The PDK used here is IHP SG13G2 with a modified .lib file: the timing, capacitance and power values were changed, while the .lef, .gds and wire RC files are unchanged. All results below are for the modified .lib, and differ from what the original PDK gives.

`config.mk`:
```
export PLATFORM = ihp-sg13g2
export DESIGN_NAME = truth_table_sweeper
export DESIGN_NICKNAME = d
export VERILOG_FILES = /design/src/rtl/truth_table_sweeper.sv
export SDC_FILE = /design/constraint.sdc
export NUM_CORES = 1
export LEC_CHECK = 0
export BUFFER_PORTS_ARGS = -buffer_cell sg13g2_buf_2
export CORE_ASPECT_RATIO = 1.75
export CORE_MARGIN = 20
export CORE_UTILIZATION = 25
export CTS_CLUSTER_DIAMETER = 40
export DETAILED_ROUTE_END_ITERATION = 7
export LIB_FILES = /design/modified/sg13g2_stdcell_typ_1p20V_25C.lib
export SYNTH_ARGS = -nofsm -noshare
export SYNTH_HDL_FRONTEND = slang
export SYNTH_SLANG_ARGS = --single-unit
```
`constraint.sdc`:
```
create_clock -name clk -period 1.3 [get_ports clk]
set_input_delay 0.13 -clock clk [delete_from_list [all_inputs] [get_ports clk]]
set_output_delay 0.13 -clock clk [all_outputs]
set_load 0.01 [all_outputs]
```
`src/rtl/truth_table_sweeper.sv`:
```
// Clocked truth-table sweeper: walks every input vector of an N_IN-input
// combinational block, captures its output column and scores it against a mask.
module truth_table_sweeper #(
   parameter int N_IN   = 3,
   parameter int SETTLE = 1
) (
   input  logic                 clk,
   input  logic                 reset,
   input  logic                 start,
   input  logic [2**N_IN-1:0]   expected,
   output logic [N_IN-1:0]      vec_out,
   input  logic                 s_in,
   output logic                 busy,
   output logic                 done,
   output logic [2**N_IN-1:0]   table_out,
   output logic [2**N_IN-1:0]   mismatch_mask,
   output logic [N_IN:0]        err_count,
   output logic                 pass
);
   localparam int              ROWS       = 2**N_IN;
   localparam logic [N_IN-1:0] LAST_IDX   = N_IN'(ROWS - 1);
   localparam logic [3:0]      SETTLE_CNT = 4'(SETTLE);

   typedef enum logic [1:0] {ST_IDLE, ST_SETTLE, ST_SAMPLE, ST_DONE} state_t;

   // With no settle time a vector is sampled on the cycle right after it is driven.
   localparam state_t FIRST_STATE = (SETTLE == 0) ? ST_SAMPLE : ST_SETTLE;

   state_t          state_q, state_d;
   logic [N_IN-1:0] idx_q, idx_d;
   logic [N_IN-1:0] vec_q, vec_d;
   logic [3:0]      cnt_q, cnt_d;
   logic [ROWS-1:0] snap_q, snap_d;
   logic [ROWS-1:0] table_q, table_d;
   logic [ROWS-1:0] mm_q, mm_d;
   logic [N_IN:0]   err_q, err_d;
   logic            busy_q, busy_d;
   logic            done_q, done_d;
   logic            pass_q, pass_d;

   logic            miss;
   logic [ROWS-1:0] table_wr;
   logic [ROWS-1:0] mm_wr;

   assign miss = s_in ^ snap_q[idx_q];

   // Per-row capture: only the row addressed by idx takes the sampled value.
   genvar gi;
   for (gi = 0; gi < ROWS; gi++) begin : g_row
      assign table_wr[gi] = (idx_q == N_IN'(gi)) ? s_in : table_q[gi];
      assign mm_wr[gi]    = (idx_q == N_IN'(gi)) ? miss : mm_q[gi];
   end

   always_comb begin
      state_d = state_q;
      idx_d   = idx_q;
      vec_d   = vec_q;
      cnt_d   = cnt_q;
      snap_d  = snap_q;
      table_d = table_q;
      mm_d    = mm_q;
      err_d   = err_q;
      busy_d  = busy_q;
      done_d  = 1'b0;
      pass_d  = pass_q;
      case (state_q)
         ST_IDLE: begin
            if (start) begin
               snap_d  = expected;
               idx_d   = '0;
               vec_d   = '0;
               table_d = '0;
               mm_d    = '0;
               err_d   = '0;
               pass_d  = 1'b0;
               cnt_d   = SETTLE_CNT;
               busy_d  = 1'b1;
               state_d = FIRST_STATE;
            end
         end
         ST_SETTLE: begin
            cnt_d = cnt_q - 4'd1;
            if (cnt_q <= 4'd1) begin
               state_d = ST_SAMPLE;
            end
         end
         ST_SAMPLE: begin
            table_d = table_wr;
            mm_d    = mm_wr;
            err_d   = err_q + {{N_IN{1'b0}}, miss};
            if (idx_q == LAST_IDX) begin
               state_d = ST_DONE;
               busy_d  = 1'b0;
               done_d  = 1'b1;
               pass_d  = (err_d == '0);
               vec_d   = '0;
               idx_d   = '0;
            end else begin
               idx_d   = idx_q + N_IN'(1);
               vec_d   = idx_q + N_IN'(1);
               cnt_d   = SETTLE_CNT;
               state_d = FIRST_STATE;
            end
         end
         ST_DONE: begin
            state_d = ST_IDLE;
         end
         default: begin
            state_d = ST_IDLE;
         end
      endcase
   end

   always_ff @(posedge clk or posedge reset) begin
      if (reset) begin
         state_q <= ST_IDLE;
         idx_q   <= '0;
         vec_q   <= '0;
         cnt_q   <= '0;
         snap_q  <= '0;
         table_q <= '0;
         mm_q    <= '0;
         err_q   <= '0;
         busy_q  <= 1'b0;
         done_q  <= 1'b0;
         pass_q  <= 1'b0;
      end else begin
         state_q <= state_d;
         idx_q   <= idx_d;
         vec_q   <= vec_d;
         cnt_q   <= cnt_d;
         snap_q  <= snap_d;
         table_q <= table_d;
         mm_q    <= mm_d;
         err_q   <= err_d;
         busy_q  <= busy_d;
         done_q  <= done_d;
         pass_q  <= pass_d;
      end
   end

   assign vec_out       = vec_q;
   assign busy          = busy_q;
   assign done          = done_q;
   assign table_out     = table_q;
   assign mismatch_mask = mm_q;
   assign err_count     = err_q;
   assign pass          = pass_q;

endmodule
```
`ihp-sg13g2_excerpts/config.mk`:
```
# Excerpt of ihp-sg13g2/config.mk
# The design's config.mk overrides what is set with ?=.
export DONT_USE_CELLS += \
sg13g2_lgcp_1 \
sg13g2_sighold \
sg13g2_slgcp_1 \
sg13g2_dfrbp_2
export IO_PLACER_V ?= Metal2
export IO_PLACER_H ?= Metal3
export CORE_MARGIN ?= 17.5
export PLACE_DENSITY ?= 0.65
export MIN_ROUTING_LAYER    ?= Metal2
export MAX_ROUTING_LAYER    ?= Metal5
```
`ihp-sg13g2_excerpts/tech.lef`:
```
# Excerpt of ihp-sg13g2/lef/sg13g2_tech.lef
LAYER Metal1
  TYPE ROUTING ;
  DIRECTION HORIZONTAL ;
  PITCH 0.42 ;
  WIDTH 0.16 ;
END Metal1
LAYER Metal2
  TYPE ROUTING ;
  DIRECTION VERTICAL ;
  PITCH 0.48 ;
  WIDTH 0.20 ;
END Metal2
LAYER Metal3
  TYPE ROUTING ;
  DIRECTION HORIZONTAL ;
  PITCH 0.42 ;
  WIDTH 0.20 ;
END Metal3
LAYER Metal4
  TYPE ROUTING ;
  DIRECTION VERTICAL ;
  PITCH 0.48 ;
  WIDTH 0.20 ;
END Metal4
LAYER Metal5
  TYPE ROUTING ;
  DIRECTION HORIZONTAL ;
  PITCH 0.42 ;
  WIDTH 0.20 ;
END Metal5
# Excerpt of ihp-sg13g2/lef/sg13g2_stdcell.lef
SITE CoreSite
  CLASS CORE ;
  SIZE 0.48 BY 3.78 ;
END CoreSite
```
`ihp-sg13g2_excerpts/setRC.tcl`:
```
# Excerpt of ihp-sg13g2/setRC.tcl
# Resistance in kohm and capacitance in pF, per um of wire. Final timing uses extracted values instead.
set_layer_rc -layer Metal2 -resistance 2.53519E-03 -capacitance 1.69121E-04
set_layer_rc -layer Metal3 -resistance 1.54329E-03 -capacitance 1.82832E-04
set_layer_rc -layer Metal4 -resistance 6.31424E-04 -capacitance 1.66454E-04
set_layer_rc -layer Metal5 -resistance 6.84051E-04 -capacitance 8.57431E-05
set_wire_rc -signal -resistance 2.07259E-03 -capacitance 1.73072E-04
set_wire_rc -clock -resistance 2.48603E-03 -capacitance 1.44812E-04
```
`ihp-sg13g2_excerpts/modified/cells.lib`:
```
/* modified .lib (not the original values) */
/* An excerpt, not the whole library; the values are the modified ones that the flow read. It holds,
   for a selection of cell families, the type with the most instances after synthesis (run 1). It
   also covers part of the worst setup path after layout (run 1). Some of that path's arcs have
   their delay table, with only the index points near the path's slews and loads. Where several
   tables fit an arc's edges, the slowest sets its delay; tables that set no delay on this path are
   left out. The other tables are samples, cut to their first index points. Other cells, attributes
   and tables are omitted. */
/* /design/modified/sg13g2_stdcell_typ_1p20V_25C.lib (modified) */
library (sg13g2_stdcell_typ_1p20V_25C) {
  delay_model : table_lookup;
  capacitive_load_unit (1,pf);
  leakage_power_unit : "1pW";
  time_unit : "1ns";
  voltage_unit : "1V";
  nom_voltage : 1.2;
  power_lut_template (POWER_7x7ds1) {
    variable_1 : input_transition_time;
    variable_2 : total_output_net_capacitance;
  }
  lu_table_template (TIMING_DELAY_7x7ds1) {
    variable_1 : input_net_transition;
    variable_2 : total_output_net_capacitance;
  }
  power_lut_template (passive_POWER_7x1ds1) {
    variable_1 : input_transition_time;
  }
  cell (sg13g2_a21oi_1) {
    area : 9.072;
    cell_leakage_power : 209.493;
    pin (Y) {
      direction : "output";
      function : "!((A1*A2)+B1)";
      timing () {
        related_pin : "A1";
        timing_sense : negative_unate;
        timing_type : combinational;
        cell_rise (TIMING_DELAY_7x7ds1) {
          index_1 ("0.0186, 0.0966, 0.174");
          index_2 ("0.001, 0.0234");
          values ( \
            "0.0309607, 0.117944", \
            "0.0479475, 0.139367", \
            "0.0572462, 0.157378" \
          );
        }
      }
    }
    pin (A1) {
      direction : "input";
      capacitance : 0.00334545;
    }
    pin (A2) {
      direction : "input";
      capacitance : 0.00338493;
    }
    pin (B1) {
      direction : "input";
      capacitance : 0.0031949;
    }
  }
  cell (sg13g2_and2_1) {
    area : 9.072;
    cell_leakage_power : 334.392;
    pin (X) {
      direction : "output";
      function : "(A*B)";
      timing () {
        related_pin : "A";
        timing_sense : positive_unate;
        timing_type : combinational;
        cell_rise (TIMING_DELAY_7x7ds1) {
          index_1 ("0.0186, 0.0966, 0.174");
          index_2 ("0.001, 0.0234");
          values ( \
            "0.0497231, 0.101311", \
            "0.0738654, 0.126184", \
            "0.0897082, 0.142646" \
          );
        }
      }
    }
    pin (A) {
      direction : "input";
      capacitance : 0.00269511;
    }
    pin (B) {
      direction : "input";
      capacitance : 0.00268829;
    }
  }
  cell (sg13g2_buf_1) {
    area : 7.2576;
    cell_leakage_power : 279.102;
    pin (X) {
      direction : "output";
      function : "A";
      timing () {
        related_pin : "A";
        timing_sense : positive_unate;
        timing_type : combinational;
        cell_fall (TIMING_DELAY_7x7ds1) {
          index_1 ("0.0186, 0.0966, 0.174");
          index_2 ("0.001, 0.0234");
          values ( \
            "0.0395237, 0.0809182", \
            "0.064111, 0.106602", \
            "0.0790658, 0.122598" \
          );
        }
      }
    }
    pin (A) {
      direction : "input";
      capacitance : 0.00235393;
    }
  }
  cell (sg13g2_dfrbpq_1) {
    area : 48.9888;
    cell_leakage_power : 1189.5;
    pin (Q) {
      direction : "output";
      function : "IQ";
    }
    pin (CLK) {
      direction : "input";
      capacitance : 0.00340671;
      internal_power () {
        rise_power (passive_POWER_7x1ds1) {
          index_1 ("0.0186, 0.0966, 0.174");
          values ( \
            "0.0140294, 0.0135388, 0.0135724" \
          );
        }
      }
    }
    pin (D) {
      direction : "input";
      capacitance : 0.00174613;
    }
    pin (RESET_B) {
      direction : "input";
      capacitance : 0.00625659;
    }
    ff (IQ,IQN) {
      clear : "RESET_B'";
      clocked_on : "CLK";
      next_state : "D";
    }
  }
  cell (sg13g2_dfrbpq_2) {
    area : 50.8032;
    pin (Q) {
      direction : "output";
      function : "IQ";
      timing () {
        related_pin : "CLK";
        timing_sense : non_unate;
        timing_type : rising_edge;
        cell_fall (TIMING_DELAY_7x7ds1) {
          index_1 ("0.0186, 0.0966, 0.174");
          index_2 ("0.001, 0.0468, 0.078");
          values ( \
            "0.185144, 0.254378, 0.293293", \
            "0.226854, 0.296008, 0.334966", \
            "0.254954, 0.324102, 0.363064" \
          );
        }
      }
    }
    pin (CLK) {
      direction : "input";
      capacitance : 0.00341824;
    }
    pin (D) {
      direction : "input";
      capacitance : 0.00175063;
    }
    pin (RESET_B) {
      direction : "input";
      capacitance : 0.00631079;
    }
    ff (IQ,IQN) {
      clear : "RESET_B'";
      clocked_on : "CLK";
      next_state : "D";
    }
  }
  cell (sg13g2_inv_1) {
    area : 5.4432;
    cell_leakage_power : 80.6441;
    pin (Y) {
      direction : "output";
      function : "!(A)";
      timing () {
        related_pin : "A";
        timing_sense : negative_unate;
        timing_type : combinational;
        cell_rise (TIMING_DELAY_7x7ds1) {
          index_1 ("0.0186, 0.0966");
          index_2 ("0.001, 0.0234, 0.039");
          values ( \
            "0.01748, 0.0721624, 0.108916", \
            "0.0338584, 0.108272, 0.146491" \
          );
        }
      }
    }
    pin (A) {
      direction : "input";
      capacitance : 0.0025807;
    }
  }
  cell (sg13g2_mux2_1) {
    area : 18.144;
    cell_leakage_power : 418.776;
    pin (X) {
      direction : "output";
      function : "(!S*A0)+(S*A1)";
      timing () {
        related_pin : "S";
        timing_sense : negative_unate;
        timing_type : combinational;
        when : "(A0 * !A1)";
        cell_rise (TIMING_DELAY_7x7ds1) {
          index_1 ("0.0186, 0.0966");
          index_2 ("0.001, 0.0234");
          values ( \
            "0.108628, 0.173716", \
            "0.139931, 0.205116" \
          );
        }
      }
      internal_power () {
        related_pin : "S";
        rise_power (POWER_7x7ds1) {
          index_1 ("0.0186, 0.0966");
          index_2 ("0.001, 0.0234");
          values ( \
            "0.00744295, 0.00775504", \
            "0.00736805, 0.00766432" \
          );
        }
      }
    }
    pin (A0) {
      direction : "input";
      capacitance : 0.00308641;
    }
    pin (A1) {
      direction : "input";
      capacitance : 0.00320192;
    }
    pin (S) {
      direction : "input";
      capacitance : 0.00560584;
    }
  }
  cell (sg13g2_nand3_1) {
    area : 9.072;
    cell_leakage_power : 173.498;
    pin (Y) {
      direction : "output";
      function : "!(A*B*C)";
      timing () {
        related_pin : "A";
        timing_sense : negative_unate;
        timing_type : combinational;
        cell_fall (TIMING_DELAY_7x7ds1) {
          index_1 ("0.0186, 0.0966, 0.174");
          index_2 ("0.001, 0.0234");
          values ( \
            "0.0373402, 0.153207", \
            "0.0590075, 0.184519", \
            "0.0727882, 0.21448" \
          );
        }
      }
    }
    pin (A) {
      direction : "input";
      capacitance : 0.00239021;
    }
    pin (B) {
      direction : "input";
      capacitance : 0.00249788;
    }
    pin (C) {
      direction : "input";
      capacitance : 0.00247271;
    }
  }
  cell (sg13g2_nor2_1) {
    area : 7.2576;
    cell_leakage_power : 179.944;
    pin (Y) {
      direction : "output";
      function : "!(A+B)";
      timing () {
        related_pin : "B";
        timing_sense : negative_unate;
        timing_type : combinational;
        cell_fall (TIMING_DELAY_7x7ds1) {
          index_1 ("0.0186, 0.0966, 0.174");
          index_2 ("0.001, 0.0234, 0.039");
          values ( \
            "0.0245713, 0.0825895, 0.121196", \
            "0.0483801, 0.134155, 0.176054", \
            "0.0610888, 0.172656, 0.221971" \
          );
        }
      }
    }
    pin (A) {
      direction : "input";
      capacitance : 0.00370963;
    }
    pin (B) {
      direction : "input";
      capacitance : 0.00356125;
    }
  }
  cell (sg13g2_o21ai_1) {
    area : 9.072;
    cell_leakage_power : 278.608;
    pin (Y) {
      direction : "output";
      function : "!((A1+A2)*B1)";
      timing () {
        related_pin : "A2";
        timing_sense : negative_unate;
        timing_type : combinational;
        cell_rise (TIMING_DELAY_7x7ds1) {
          index_1 ("0.0186, 0.0966, 0.174");
          index_2 ("0.001, 0.0234, 0.039");
          values ( \
            "0.057899, 0.2142, 0.320499", \
            "0.0870184, 0.249472, 0.356119", \
            "0.107457, 0.283927, 0.391007" \
          );
        }
      }
      internal_power () {
        related_pin : "B1";
        rise_power (POWER_7x7ds1) {
          index_1 ("0.0186, 0.0966");
          index_2 ("0.001, 0.0234, 0.039");
          values ( \
            "0.00157079, 0.00204713, 0.00204006", \
            "0.00142854, 0.00182821, 0.00186435" \
          );
        }
      }
    }
    pin (A1) {
      direction : "input";
      capacitance : 0.00377614;
    }
    pin (A2) {
      direction : "input";
      capacitance : 0.00374147;
    }
    pin (B1) {
      direction : "input";
      capacitance : 0.00359479;
    }
  }
  cell (sg13g2_or3_1) {
    area : 12.7008;
    pin (X) {
      direction : "output";
      function : "(A+B+C)";
      timing () {
        related_pin : "B";
        timing_sense : positive_unate;
        timing_type : combinational;
        cell_fall (TIMING_DELAY_7x7ds1) {
          index_1 ("0.0186, 0.0966");
          index_2 ("0.001, 0.0234");
          values ( \
            "0.148604, 0.235589", \
            "0.181276, 0.268571" \
          );
        }
      }
    }
    pin (A) {
      direction : "input";
      capacitance : 0.0025164;
    }
    pin (B) {
      direction : "input";
      capacitance : 0.0024518;
    }
    pin (C) {
      direction : "input";
      capacitance : 0.00233099;
    }
  }
  cell (sg13g2_or4_1) {
    area : 14.5152;
    cell_leakage_power : 246.977;
    pin (X) {
      direction : "output";
      function : "(A+B+C+D)";
    }
    pin (A) {
      direction : "input";
      capacitance : 0.00251021;
    }
    pin (B) {
      direction : "input";
      capacitance : 0.00242224;
    }
    pin (C) {
      direction : "input";
      capacitance : 0.00239046;
    }
    pin (D) {
      direction : "input";
      capacitance : 0.00231082;
    }
  }
  cell (sg13g2_xnor2_1) {
    area : 14.5152;
    cell_leakage_power : 309.68;
    pin (Y) {
      direction : "output";
      function : "!(A^B)";
      timing () {
        related_pin : "B";
        timing_sense : positive_unate;
        timing_type : combinational;
        when : "A";
        cell_fall (TIMING_DELAY_7x7ds1) {
          index_1 ("0.0186, 0.0966");
          index_2 ("0.001, 0.0234");
          values ( \
            "0.0697817, 0.158294", \
            "0.100839, 0.191692" \
          );
        }
      }
    }
    pin (A) {
      direction : "input";
      capacitance : 0.00618397;
    }
    pin (B) {
      direction : "input";
      capacitance : 0.00559714;
    }
  }
}
```
(results with the modified .lib)
# Use of the excerpt's cells after synthesis (run 1)
# synth_cells_by_type
cell	count	total_area_um2
dfrbpq_1	40	1959.6
o21ai_1	23	208.7
mux2_1	17	308.4
nand3_1	17	154.2
inv_1	13	70.8
nor2_1	10	72.6
a21oi_1	8	72.6
buf_1	5	36.3
or4_1	4	58.1
and2_1	3	27.2
xnor2_1	1	14.5
or3_1	1	12.7
other types (15)	48	478.9
all cells	190	3474.5

# Worst setup path after layout (run 1), arc by arc
# Extracted parasitics: loads include the wires, and delays are computed at the effective capacitance, not at the whole load.
# layout_launch
path_type	register to register
launch_clk_at_ns	0.1243
# layout_arcs
cell	pins	edge_in_out	wire_delay_in_ns	in_slew_ns	load_cap_pF	arc_delay_ns	out_arrival_ns
dfrbpq_2	CLK -> Q	rise -> fall	0.0000	0.0201	0.0249	0.2219	0.3462
mux2_1	S -> X	fall -> rise	0.0001	0.0562	0.0045	0.1339	0.4802
nor2_1	B -> Y	rise -> fall	0.0000	0.0357	0.0068	0.0463	0.5265
o21ai_1	A2 -> Y	fall -> rise	0.0001	0.0474	0.0029	0.0824	0.6090
nand3_1	A -> Y	rise -> fall	0.0000	0.0683	0.0072	0.0850	0.6940
xnor2_1	B -> Y	fall -> fall	0.0001	0.0739	0.0065	0.1139	0.8079
buf_2	A -> X	fall -> fall	0.0000	0.0646	0.0404	0.1011	0.9091
buf_1	A -> X	fall -> fall	0.0009	0.0562	0.0201	0.0870	0.9970
or3_1	B -> X	fall -> fall	0.0002	0.0530	0.0042	0.1755	1.1728
nand3_1	A -> Y	fall -> rise	0.0000	0.0435	0.0034	0.0347	1.2075
# layout_path_end
t_arrival_ns	1.2075
t_required_ns	1.2952
setup_slack_ns	0.0877

(results with the modified .lib)
==> run_summary.xml, run 1 <==
<?xml version="1.0" encoding="UTF-8"?>
<metrics>
  <group name="routing">
    <metric name="postRouteWirelength" unit="microns">6809</metric>
    <metric name="postRouteAntennaNets" unit="">0</metric>
    <metric name="detail_route.wirelength.metal2" unit="microns">3914</metric>
    <metric name="wl_metal4" unit="microns">270</metric>
    <metric name="remaining_drc_errors" unit="">0</metric>
    <metric name="avgViaCountPerCell" unit="">6.136</metric>
    <metric name="detailedRoute.firstIterationViolations" unit="">83</metric>
    <metric name="routed_wl_metal3" unit="microns">2624</metric>
    <metric name="drt_first_pass_iters" unit="">4</metric>
    <metric name="dr_total_vias" unit="">1583</metric>
    <metric name="drt-wirelength-per-cell" unit="microns">26.39</metric>
  </group>
  <group name="yosys">
    <metric name="post_synth_num_cell_types" unit="">27</metric>
    <metric name="synth_comb_area_leader" unit="">simple AND/OR/NAND/NOR gates</metric>
    <metric name="synth_seq_area_share" unit="%">56.40</metric>
    <metric name="compound_gate_fraction_of_synth_area" unit="%">10.13</metric>
    <metric name="syn_nets" unit="">202</metric>
    <metric name="netlist_top_cells_area" unit="">sg13g2_dfrbpq_1, sg13g2_mux2_1, sg13g2_o21ai_1</metric>
    <metric name="synthesis.instances" unit="">190</metric>
    <metric name="mappedNetlistArea" unit="sq um">3475</metric>
    <metric name="postSynthAreaPerCell" unit="sq um">18.29</metric>
    <metric name="synth-simple-area-share" unit="%">19.17</metric>
    <metric name="synth.mux.area_fraction" unit="%">8.878</metric>
    <metric name="count_of_yosys_warnings_during_synthesis" unit="">1</metric>
    <metric name="synth.largest_area_cell" unit="">sg13g2_dfrbpq_1</metric>
    <metric name="synthDominantCellAreaShare" unit="%">56.40</metric>
    <metric name="synth-xor-area-share" unit="%">0.8355</metric>
    <metric name="synth.ff_latch_count" unit="">40</metric>
  </group>
  <group name="die">
    <metric name="pin_count" unit="">38</metric>
    <metric name="well_taps" unit="">0</metric>
    <metric name="initial_core_utilization" unit="%">25.88</metric>
    <metric name="fp-row-count" unit="">40</metric>
    <metric name="chipHeight" unit="microns">196.0</metric>
    <metric name="floorplan.die_area" unit="sq um">25300</metric>
    <metric name="chipWidth" unit="microns">129.1</metric>
    <metric name="floorplan.core_area" unit="sq um">13430</metric>
  </group>
  <group name="timing">
    <metric name="fmax" unit="MHz">824.9</metric>
    <metric name="finalSetupTns" unit="ns">0</metric>
    <metric name="worstMarginPinSlew" unit="ns">0.2868</metric>
    <metric name="timing.final.setup_violations" unit="">0</metric>
    <metric name="period_needed" unit="ns">1.212</metric>
    <metric name="fanout_violations" unit="">0</metric>
    <metric name="timing.final.max_slew_violations" unit="">0</metric>
    <metric name="slew_headroom" unit="%">88.56</metric>
    <metric name="unrepaired_setup_endpoints_after_global_routing" unit="">no</metric>
    <metric name="period_share" unit="%">93.25</metric>
    <metric name="final_critical_path_setup_slack" unit="ns">0.08773</metric>
    <metric name="clock_skew" unit="ns">0.001812</metric>
    <metric name="finalHoldViolations" unit="">0</metric>
  </group>
  <group name="critical_path">
    <metric name="timing.critical_path.from_type" unit="">flip-flop</metric>
    <metric name="worst-path-max-fanout" unit="">8</metric>
    <metric name="worst-endpoint-arrival" unit="ns">1.21</metric>
    <metric name="critPathKind" unit="">reg -&gt; reg</metric>
    <metric name="cp_data_required_time" unit="ns">1.30</metric>
    <metric name="path_cells" unit="">mux2_1 &gt; nor2_1 &gt; o21ai_1 &gt; nand3_1 &gt; xnor2_1 &gt; buf_2 &gt; buf_1 &gt; or3_1 &gt; nand3_1</metric>
    <metric name="cpMaxStageDelayCell" unit="">sg13g2_dfrbpq_2</metric>
    <metric name="crit_path_max_incr_delay" unit="ns">0.22</metric>
    <metric name="crit_top_cell" unit="">sg13g2_nand3_1</metric>
    <metric name="worstSetupEndpointType" unit="">flip-flop</metric>
  </group>
  <group name="cts">
    <metric name="clock_tree.buffer_depth" unit="">2</metric>
    <metric name="cts-htree-levels" unit="">3</metric>
    <metric name="clkSinkCount" unit="">40</metric>
    <metric name="cts.clk_slew.worst_paths" unit="ns">0.02</metric>
    <metric name="clk_latency" unit="ns">0.13</metric>
    <metric name="tritoncts" unit="">built</metric>
    <metric name="tritoncts.num_buffers" unit="">9</metric>
    <metric name="ctsRootBufferMaster" unit="">sg13g2_buf_8</metric>
    <metric name="cts_hold_buffers" unit="">0</metric>
  </group>
  <group name="global_route">
    <metric name="via_count_of_the_first_global_routing_pass" unit="">1563</metric>
    <metric name="grt_max_degree" unit="">9</metric>
    <metric name="grt_first_pass_wirelength" unit="microns">10510</metric>
    <metric name="globalRoute.totalOverflow" unit="">0</metric>
    <metric name="antenna_found_initial" unit="">0</metric>
    <metric name="grt_use_total" unit="%">3.934</metric>
  </group>
  <group name="finish">
    <metric name="layout.cells.most_common_list" unit="">sg13g2_dfrbpq_1, sg13g2_buf_2, sg13g2_buf_1</metric>
    <metric name="layout_cell_share_with_drive_strength_beyond_1" unit="%">20.54</metric>
    <metric name="antenna_cells" unit="">0</metric>
    <metric name="final_nets" unit="">272</metric>
    <metric name="layout-area-overhead-vs-synth" unit="%">19.95</metric>
  </group>
  <group name="place">
    <metric name="detailedPlace.worstSlack" unit="ns">0.06647</metric>
    <metric name="buffer_ports.inserted" unit="">37</metric>
    <metric name="dp_hpwl" unit="microns">5512</metric>
    <metric name="globalplace.congestion" unit="">0.4730</metric>
  </group>
  <group name="pwr">
    <metric name="total_power" unit="mW">5.198</metric>
    <metric name="cellLeakagePower" unit="nW">1029</metric>
    <metric name="p_per_area" unit="nW/um^2">1247</metric>
    <metric name="peakVddDrop" unit="V">0.005577</metric>
  </group>
  <group name="hold_path">
    <metric name="timing.hold.worst.class" unit="">in -&gt; reg</metric>
  </group>
  <group name="run">
    <metric name="cap_viol_max_count" unit="">0</metric>
  </group>
  <group name="outcome">
    <metric name="result_of_the_run" unit="">finished clean</metric>
  </group>
</metrics>
## stage by stage
step           hold slack (ns)  area (sq um)  utilization [%]  std cells
3_5_place_dp            0.2945          3941            29.35        248
2_1_floorplan           0.2609          3475                -        190
3_3_place_gp            0.2941          3941            29.35        248
6_report                0.1815          4168            31.04        258
4_1_cts                 0.1752          4153            30.93        257
5_1_grt                 0.1677          4168            31.04        258
## power breakdown
part | switching, mW | internal, mW | total, mW
sequential | 0.181 | 2.82 | 3.00
clock | 0.341 | 0.550 | 0.892
combinational | 0.671 | 0.631 | 1.30
total | 1.19 | 4.00 | 5.20
## cells by family after synthesis
kind of cell	Yosys count
multiplexers	17
AO/OA/AOI/OAI	37
AND/OR/NAND/NOR	73
buffers and inverters	21
flip-flops	40
XOR/XNOR	2
## area by class of cell
cell class / instances / area (sq um)
fillers: 927 / 9259
flip-flops and latches: 40 / 1963
multi-input cells: 129 / 1359
repair buffers: 67 / 562.5
clock buffers: 9 / 212.3
inverters: 13 / 70.76
## timing repair
| action | 4_1_cts | 5_1_grt |
|---|---|---|
| setup buffers | 0 | 1 |
| gates resized for setup | 0 | 3 |
| setup endpoints to repair | 0 | 8 |
## registers in the layout, indices dropped and copies added, names as in the netlist
| name | cells |
|---|---|
| err_count | 4 |
| busy | 1 |
| vec_out | 3 |
| snap_q | 8 |
| pass | 1 |
| state_q | 2 |
| mismatch_mask | 8 |
| done | 1 |
| table_out | 8 |
| cnt_q | 4 |
## worst max-delay path: cells and delay by family (launching register included)
family	cells	cell delay, ns
muxes	1	0.13
xor gates and xnor gates	1	0.11
buffers and inverters	2	0.19
AOI/OAI and AO/OA	1	0.08
DFF	1	0.22
and+or+nand+nor	4	0.34
## Yosys cell counts (all sizes together)
master / instances
dfrbpq: 40
o21ai: 23
mux2: 17
nand3: 17
inv: 13
nand2: 12
nor2: 11
nand2b: 9
a21oi: 8
buf: 8
nor2b: 6
or4: 4
a21o: 3
a22oi: 3
and2: 3
nor3: 3
nand3b: 2
nand4: 2
or2: 2
nor4: 1
or3: 1
xnor2: 1
xor2: 1
## routing by layer
layer   vias up  share of wire, %  track usage [%]
Metal5        -                 0                0
Metal4        0               4.0                0
Metal1      830                 -                -
Metal3       36                39            5.303
Metal2      717                57            10.96
## final timing paths
path	cells past startpoint	slack [ns]	start	to
min in group asynchronous	2	0.28	reset	table_out[2]
max	9	0.09	vec_out[1]	err_count[0]
max reg2reg	9	0.09	vec_out[1]	err_count[0]
min	2	0.18	expected[2]	snap_q[2]
max in group asynchronous	4	0.67	reset	snap_q[3]
min reg2reg	2	0.30	table_out[4]	table_out[4]
Power figures use the tool's default switching activity.
==> run 2, diff against run 1 <==
- CORE_UTILIZATION: 25 -> 40
(results with the modified .lib)
==> run_summary.xml, run 2 (synthesized netlist as in run 1, its figures left out) <==
<?xml version="1.0" encoding="UTF-8"?>
<metrics>
  <group name="outcome">
    <metric name="result_of_the_run" unit="">finished clean</metric>
  </group>
  <group name="critical_path">
    <metric name="critical_path.n_buffers_inverters" unit="">2</metric>
    <metric name="cpMaxStageDelayCell" unit="">sg13g2_or4_1</metric>
    <metric name="critPathKind" unit="">reg -&gt; reg</metric>
    <metric name="rrSetupSlack" unit="ns">0.01</metric>
    <metric name="worst-path-max-fanout" unit="">8</metric>
    <metric name="worst_r2r_path_depth" unit="">9</metric>
    <metric name="timing.critical_path.from_type" unit="">flip-flop</metric>
    <metric name="worstSetupEndpointType" unit="">flip-flop</metric>
    <metric name="critPathTopFamily" unit="">simple AND/OR/NAND/NOR gates</metric>
    <metric name="r2r_end" unit="">err_count[2]</metric>
    <metric name="path_cells" unit="">mux2_1 &gt; nor2_1 &gt; o21ai_1 &gt; nand3_1 &gt; xnor2_1 &gt; buf_2 &gt; buf_8 &gt; or4_1 &gt; nand3_1</metric>
    <metric name="worst-endpoint-arrival" unit="ns">1.33</metric>
    <metric name="worst_r2r_startpoint" unit="">vec_out[1]</metric>
    <metric name="cp_data_required_time" unit="ns">1.34</metric>
    <metric name="crit_top_cell" unit="">sg13g2_nand3_1</metric>
    <metric name="crit_path_max_incr_delay" unit="ns">0.23</metric>
  </group>
  <group name="place">
    <metric name="globalplace.congestion" unit="">0.4806</metric>
    <metric name="dpl.cell_count" unit="">242</metric>
    <metric name="buffer_ports.inserted" unit="">37</metric>
    <metric name="dp_hpwl" unit="microns">5142</metric>
    <metric name="placedInstanceArea" unit="sq um">3908</metric>
  </group>
  <group name="global_route">
    <metric name="antenna_found_initial" unit="">0</metric>
    <metric name="grt_use_total" unit="%">5.447</metric>
    <metric name="globalRoute.totalOverflow" unit="">0</metric>
    <metric name="via_count_of_the_first_global_routing_pass" unit="">1574</metric>
    <metric name="grt_max_degree" unit="">9</metric>
    <metric name="grt_first_pass_wirelength" unit="microns">10320</metric>
  </group>
  <group name="pwr">
    <metric name="cellLeakagePower" unit="nW">487.7</metric>
    <metric name="p_per_area" unit="nW/um^2">1220</metric>
    <metric name="peakVddDrop" unit="V">0.008450</metric>
    <metric name="total_power" unit="mW">4.957</metric>
  </group>
  <group name="finish">
    <metric name="stdcell_count" unit="">253</metric>
    <metric name="final_nets" unit="">267</metric>
    <metric name="layout-area-overhead-vs-synth" unit="%">16.97</metric>
    <metric name="finalInstanceArea" unit="sq um">4064</metric>
    <metric name="layout_cell_share_with_drive_strength_beyond_1" unit="%">21.34</metric>
    <metric name="layout.cells.most_common_list" unit="">sg13g2_buf_2, sg13g2_dfrbpq_1, sg13g2_o21ai_1</metric>
    <metric name="final_common_cell" unit="">sg13g2_buf_2</metric>
    <metric name="antenna_cells" unit="">0</metric>
  </group>
  <group name="die">
    <metric name="well_taps" unit="">0</metric>
    <metric name="fp-row-count" unit="">31</metric>
    <metric name="chipWidth" unit="microns">110.5</metric>
    <metric name="floorplan.core_area" unit="sq um">8212</metric>
    <metric name="pin_count" unit="">38</metric>
    <metric name="floorplan.die_area" unit="sq um">18040</metric>
    <metric name="initial_core_utilization" unit="%">42.31</metric>
    <metric name="chipHeight" unit="microns">163.3</metric>
  </group>
  <group name="cts">
    <metric name="clk_latency" unit="ns">0.17</metric>
    <metric name="ctsRootBufferMaster" unit="">sg13g2_buf_4</metric>
    <metric name="cts-htree-levels" unit="">3</metric>
    <metric name="tritoncts.num_buffers" unit="">9</metric>
    <metric name="tritoncts" unit="">built</metric>
    <metric name="cts_hold_buffers" unit="">0</metric>
    <metric name="clock_tree.buffer_depth" unit="">2</metric>
    <metric name="cts.clk_slew.worst_paths" unit="ns">0.03</metric>
    <metric name="clkSinkCount" unit="">40</metric>
  </group>
  <group name="routing">
    <metric name="detailedRoute.firstIterationViolations" unit="">73</metric>
    <metric name="drt-wirelength-per-cell" unit="microns">26.16</metric>
    <metric name="dr_total_vias" unit="">1554</metric>
    <metric name="avgViaCountPerCell" unit="">6.142</metric>
    <metric name="postRouteWirelength" unit="microns">6619</metric>
    <metric name="remaining_drc_errors" unit="">0</metric>
    <metric name="drt_first_pass_iters" unit="">4</metric>
    <metric name="postRouteAntennaNets" unit="">0</metric>
  </group>
  <group name="hold_path">
    <metric name="timing.hold.worst.class" unit="">in -&gt; reg</metric>
    <metric name="whs_path_depth" unit="">2</metric>
    <metric name="worst_hold_path.endpoint" unit="">snap_q[6]</metric>
    <metric name="hp-start" unit="">expected[6]</metric>
  </group>
  <group name="timing">
    <metric name="period_share" unit="%">98.90</metric>
    <metric name="clock_skew" unit="ns">0.002308</metric>
    <metric name="fanout_violations" unit="">0</metric>
    <metric name="period_needed" unit="ns">1.286</metric>
    <metric name="worstMarginPinSlew" unit="ns">0.2706</metric>
    <metric name="finalHoldViolations" unit="">0</metric>
    <metric name="timing.hold.ws" unit="ns">0.1382</metric>
    <metric name="slew_headroom" unit="%">89.21</metric>
    <metric name="timing.final.max_slew_violations" unit="">0</metric>
    <metric name="fmax" unit="MHz">777.8</metric>
    <metric name="timing.final.setup_violations" unit="">0</metric>
    <metric name="unrepaired_setup_endpoints_after_global_routing" unit="">yes</metric>
    <metric name="finalSetupTns" unit="ns">0</metric>
  </group>
  <group name="run">
    <metric name="cap_viol_max_count" unit="">0</metric>
  </group>
</metrics>
-- run 2: changes by cell type in the layout (fill, tap and decap cells not counted), sizes merged --
| cell | before | now |
|---|---|---|
| buf | 76 | 71 |
-- run 2: how the worst max path moves through the flow --
| stage | cells after the start | start | slack, ns | end |
|---|---|---|---|---|
| after floorplan | 8 | vec_out[1] | 0.06 | pass |
| after global placement | 8 | vec_out[1] | 0.1 | mismatch_mask[0] |
| after detailed placement | 8 | vec_out[1] | 0.05 | mismatch_mask[0] |
| after CTS | 8 | vec_out[1] | 0.03 | mismatch_mask[0] |
| after global routing | 9 | vec_out[1] | -0.05 | err_count[2] |
| final | 9 | vec_out[1] | 0.01 | err_count[2] |
-- run 2: final cells by class --
| type | instances | area (sq um) |
|---|---|---|
| clock buffer | 9 | 130.6 |
| fill | 517 | 4148 |
| inverter | 13 | 70.76 |
| multi-input combinational | 129 | 1355 |
| sequential | 40 | 1961 |
| timing repair buffer | 62 | 546.1 |
-- run 2: stage by stage --
stage / worst slack [ns] / util [%]
CTS: 0.03096 / 49.18
finish: 0.01431 / 49.49
global placement: 0.09719 / 47.59
global route: -0.05069 / 49.49
detailed placement: 0.05018 / 47.59
floorplan: 0.06373 / -
-- run 2: where the power goes --
part | internal [mW] | switching (mW) | total, mW
combinational | 0.702 | 0.697 | 1.40
clock | 0.276 | 0.300 | 0.576
sequential | 2.81 | 0.169 | 2.98
total | 3.79 | 1.17 | 4.96
-- run 2: repair_timing --
action / CTS / global route
setup buffers: 0 / 2
setup endpoints to repair: 0 / 9
hold endpoints to repair: 0 / 0
gates resized for setup: 0 / 4
-- run 2: layer usage --
metal	part of all wire [%]	track usage [%]	up-vias	routed length, microns
Metal1	-	-	819	-
Metal2	64	16.68	712	4220
Metal3	35	6.561	23	2297
Metal4	1.5	0	0	100
Metal5	0	0	-	0
==> run 3, diff against run 2 <==
- CORE_UTILIZATION: 40 -> 43
- PLACE_DENSITY: default -> 0.65
- TNS_END_PERCENT: default -> 20
(results with the modified .lib)
==> run_summary.xml, run 3 (synthesized netlist as in run 1, its figures left out) <==
<?xml version="1.0" encoding="UTF-8"?>
<metrics>
  <group name="die">
    <metric name="initial_core_utilization" unit="%">45.27</metric>
    <metric name="chipHeight" unit="microns">158.9</metric>
    <metric name="floorplan.die_area" unit="sq um">17150</metric>
    <metric name="chipWidth" unit="microns">108.0</metric>
    <metric name="pin_count" unit="">38</metric>
    <metric name="fp-row-count" unit="">30</metric>
    <metric name="floorplan.core_area" unit="sq um">7675</metric>
    <metric name="well_taps" unit="">0</metric>
  </group>
  <group name="cts">
    <metric name="clk_latency" unit="ns">0.17</metric>
    <metric name="cts.clk_slew.worst_paths" unit="ns">0.03</metric>
    <metric name="tritoncts.num_buffers" unit="">9</metric>
    <metric name="clock_tree.buffer_depth" unit="">2</metric>
    <metric name="tritoncts" unit="">built</metric>
    <metric name="cts_hold_buffers" unit="">0</metric>
    <metric name="clkSinkCount" unit="">40</metric>
    <metric name="ctsRootBufferMaster" unit="">sg13g2_buf_4</metric>
    <metric name="cts-htree-levels" unit="">3</metric>
  </group>
  <group name="timing">
    <metric name="final_critical_path_setup_slack" unit="ns">0.1122</metric>
    <metric name="slew_headroom" unit="%">89.74</metric>
    <metric name="fanout_violations" unit="">0</metric>
    <metric name="timing.hold.ws" unit="ns">0.1382</metric>
    <metric name="finalSetupTns" unit="ns">0</metric>
    <metric name="finalHoldViolations" unit="">0</metric>
    <metric name="clock_skew" unit="ns">0.003665</metric>
    <metric name="timing.final.setup_violations" unit="">0</metric>
    <metric name="fmax" unit="MHz">841.9</metric>
    <metric name="worstMarginPinSlew" unit="ns">0.2572</metric>
    <metric name="timing.final.max_slew_violations" unit="">0</metric>
    <metric name="period_needed" unit="ns">1.188</metric>
    <metric name="period_share" unit="%">91.37</metric>
    <metric name="unrepaired_setup_endpoints_after_global_routing" unit="">no</metric>
  </group>
  <group name="pwr">
    <metric name="total_power" unit="mW">4.853</metric>
    <metric name="p_per_area" unit="nW/um^2">1202</metric>
    <metric name="peakVddDrop" unit="V">0.008101</metric>
    <metric name="cellLeakagePower" unit="nW">441.7</metric>
  </group>
  <group name="finish">
    <metric name="multiInputGateArea" unit="sq um">1355</metric>
    <metric name="layout_cell_share_with_drive_strength_beyond_1" unit="%">21.43</metric>
    <metric name="finalInstanceArea" unit="sq um">4037</metric>
    <metric name="final.fill_count" unit="">448</metric>
    <metric name="layout-area-overhead-vs-synth" unit="%">16.19</metric>
    <metric name="final_nets" unit="">266</metric>
    <metric name="layout.cells.most_common_list" unit="">sg13g2_buf_2, sg13g2_dfrbpq_1, sg13g2_o21ai_1</metric>
    <metric name="antenna_cells" unit="">0</metric>
    <metric name="final_common_cell" unit="">sg13g2_buf_2</metric>
    <metric name="stdcell_count" unit="">252</metric>
    <metric name="register_area" unit="sq um">1963</metric>
    <metric name="share_of_the_core_filled_with_cells" unit="%">52.60</metric>
  </group>
  <group name="outcome">
    <metric name="result_of_the_run" unit="">finished clean</metric>
  </group>
  <group name="global_route">
    <metric name="busiest_layer" unit="">Metal2</metric>
    <metric name="globalRoute.totalOverflow" unit="">0</metric>
    <metric name="groute.layer.metal4.usage" unit="%">0</metric>
    <metric name="via_count_of_the_first_global_routing_pass" unit="">1537</metric>
    <metric name="grt_use_total" unit="%">5.427</metric>
    <metric name="grtUsagemetal2" unit="%">14.98</metric>
    <metric name="antenna_found_initial" unit="">0</metric>
    <metric name="grt_max_degree" unit="">9</metric>
    <metric name="grt_first_pass_wirelength" unit="microns">9914</metric>
    <metric name="routing_usage_on_metal3" unit="%">7.385</metric>
  </group>
  <group name="run">
    <metric name="cap_viol_max_count" unit="">0</metric>
  </group>
  <group name="critical_path">
    <metric name="cp_data_required_time" unit="ns">1.34</metric>
    <metric name="worstSetupEndpointType" unit="">flip-flop</metric>
    <metric name="timing.critical_path.from_type" unit="">flip-flop</metric>
    <metric name="worst_r2r_startpoint" unit="">vec_out[1]</metric>
    <metric name="worst-endpoint-arrival" unit="ns">1.23</metric>
    <metric name="critPathKind" unit="">reg -&gt; reg</metric>
    <metric name="worst-path-max-fanout" unit="">8</metric>
    <metric name="crit_path_start" unit="">vec_out[1]</metric>
  </group>
  <group name="routing">
    <metric name="postRouteAntennaNets" unit="">0</metric>
    <metric name="remaining_drc_errors" unit="">0</metric>
    <metric name="drt-wirelength-per-cell" unit="microns">25.41</metric>
    <metric name="detailedRoute.firstIterationViolations" unit="">63</metric>
    <metric name="drt_first_pass_iters" unit="">4</metric>
    <metric name="postRouteWirelength" unit="microns">6404</metric>
    <metric name="avgViaCountPerCell" unit="">6.020</metric>
    <metric name="dr_total_vias" unit="">1517</metric>
  </group>
  <group name="place">
    <metric name="dp_hpwl" unit="microns">5042</metric>
    <metric name="placedInstanceArea" unit="sq um">3903</metric>
    <metric name="dpl.cell_count" unit="">243</metric>
    <metric name="buffer_ports.inserted" unit="">37</metric>
    <metric name="detailedPlace.worstSlack" unit="ns">0.08577</metric>
    <metric name="globalplace.congestion" unit="">0.4758</metric>
  </group>
  <group name="hold_path">
    <metric name="timing.hold.worst.class" unit="">in -&gt; reg</metric>
    <metric name="hp-start" unit="">expected[7]</metric>
  </group>
</metrics>
## run 3: cell count changes in the layout (fill, tap and decap cells not counted)
cell             before  now
sg13g2_buf_8          1    0
sg13g2_buf_2         40   41
sg13g2_dfrbpq_2       1    2
sg13g2_buf_4         10    9
sg13g2_dfrbpq_1      39   38
## run 3: where the power goes
group | internal (mW) | switching (mW)
Combinational | 0.620 | 0.668
Sequential | 2.82 | 0.177
Clock | 0.276 | 0.296
## run 3: path summary, 6_finish.rpt
check	slack, ns	to	cells after the start
worst min-delay path	0.14	snap_q[7]	2
worst max register to register	0.11	err_count[0]	9
max in group asynchronous	0.70	mismatch_mask[4]	4
worst min register to register	0.30	table_out[2]	2
min in group asynchronous	0.32	cnt_q[1]	2
worst max-delay path	0.11	err_count[0]	9
## run 3: cell type report
class / instances / area share, %
clock buffers: 9 / 3.236
inverters: 13 / 1.753
multi-input cells: 129 / 33.57
flip-flops and latches: 40 / 48.63
repair buffers: 61 / 12.81
## run 3: critical path: stages (launching register included)
cell and delay (ns):
sg13g2_dfrbpq_2 0.23, sg13g2_mux2_1 0.13, sg13g2_nor2_1 0.04, sg13g2_o21ai_1 0.09
sg13g2_nand3_1 0.08, sg13g2_xnor2_1 0.10, sg13g2_buf_2 0.09, sg13g2_buf_1 0.09
sg13g2_or3_1 0.17, sg13g2_nand3_1 0.04
## run 3: what timing repair did
item	CTS	global route
endpoints found under the setup margin	0	6
resized for setup	0	2
setup buffers	0	0
## run 3: metal layers
metal | vias up | routed length [microns]
Metal1 | 815 | -
Metal2 | 682 | 3906
Metal3 | 20 | 2441
Metal4 | 0 | 57
Metal5 | - | 0
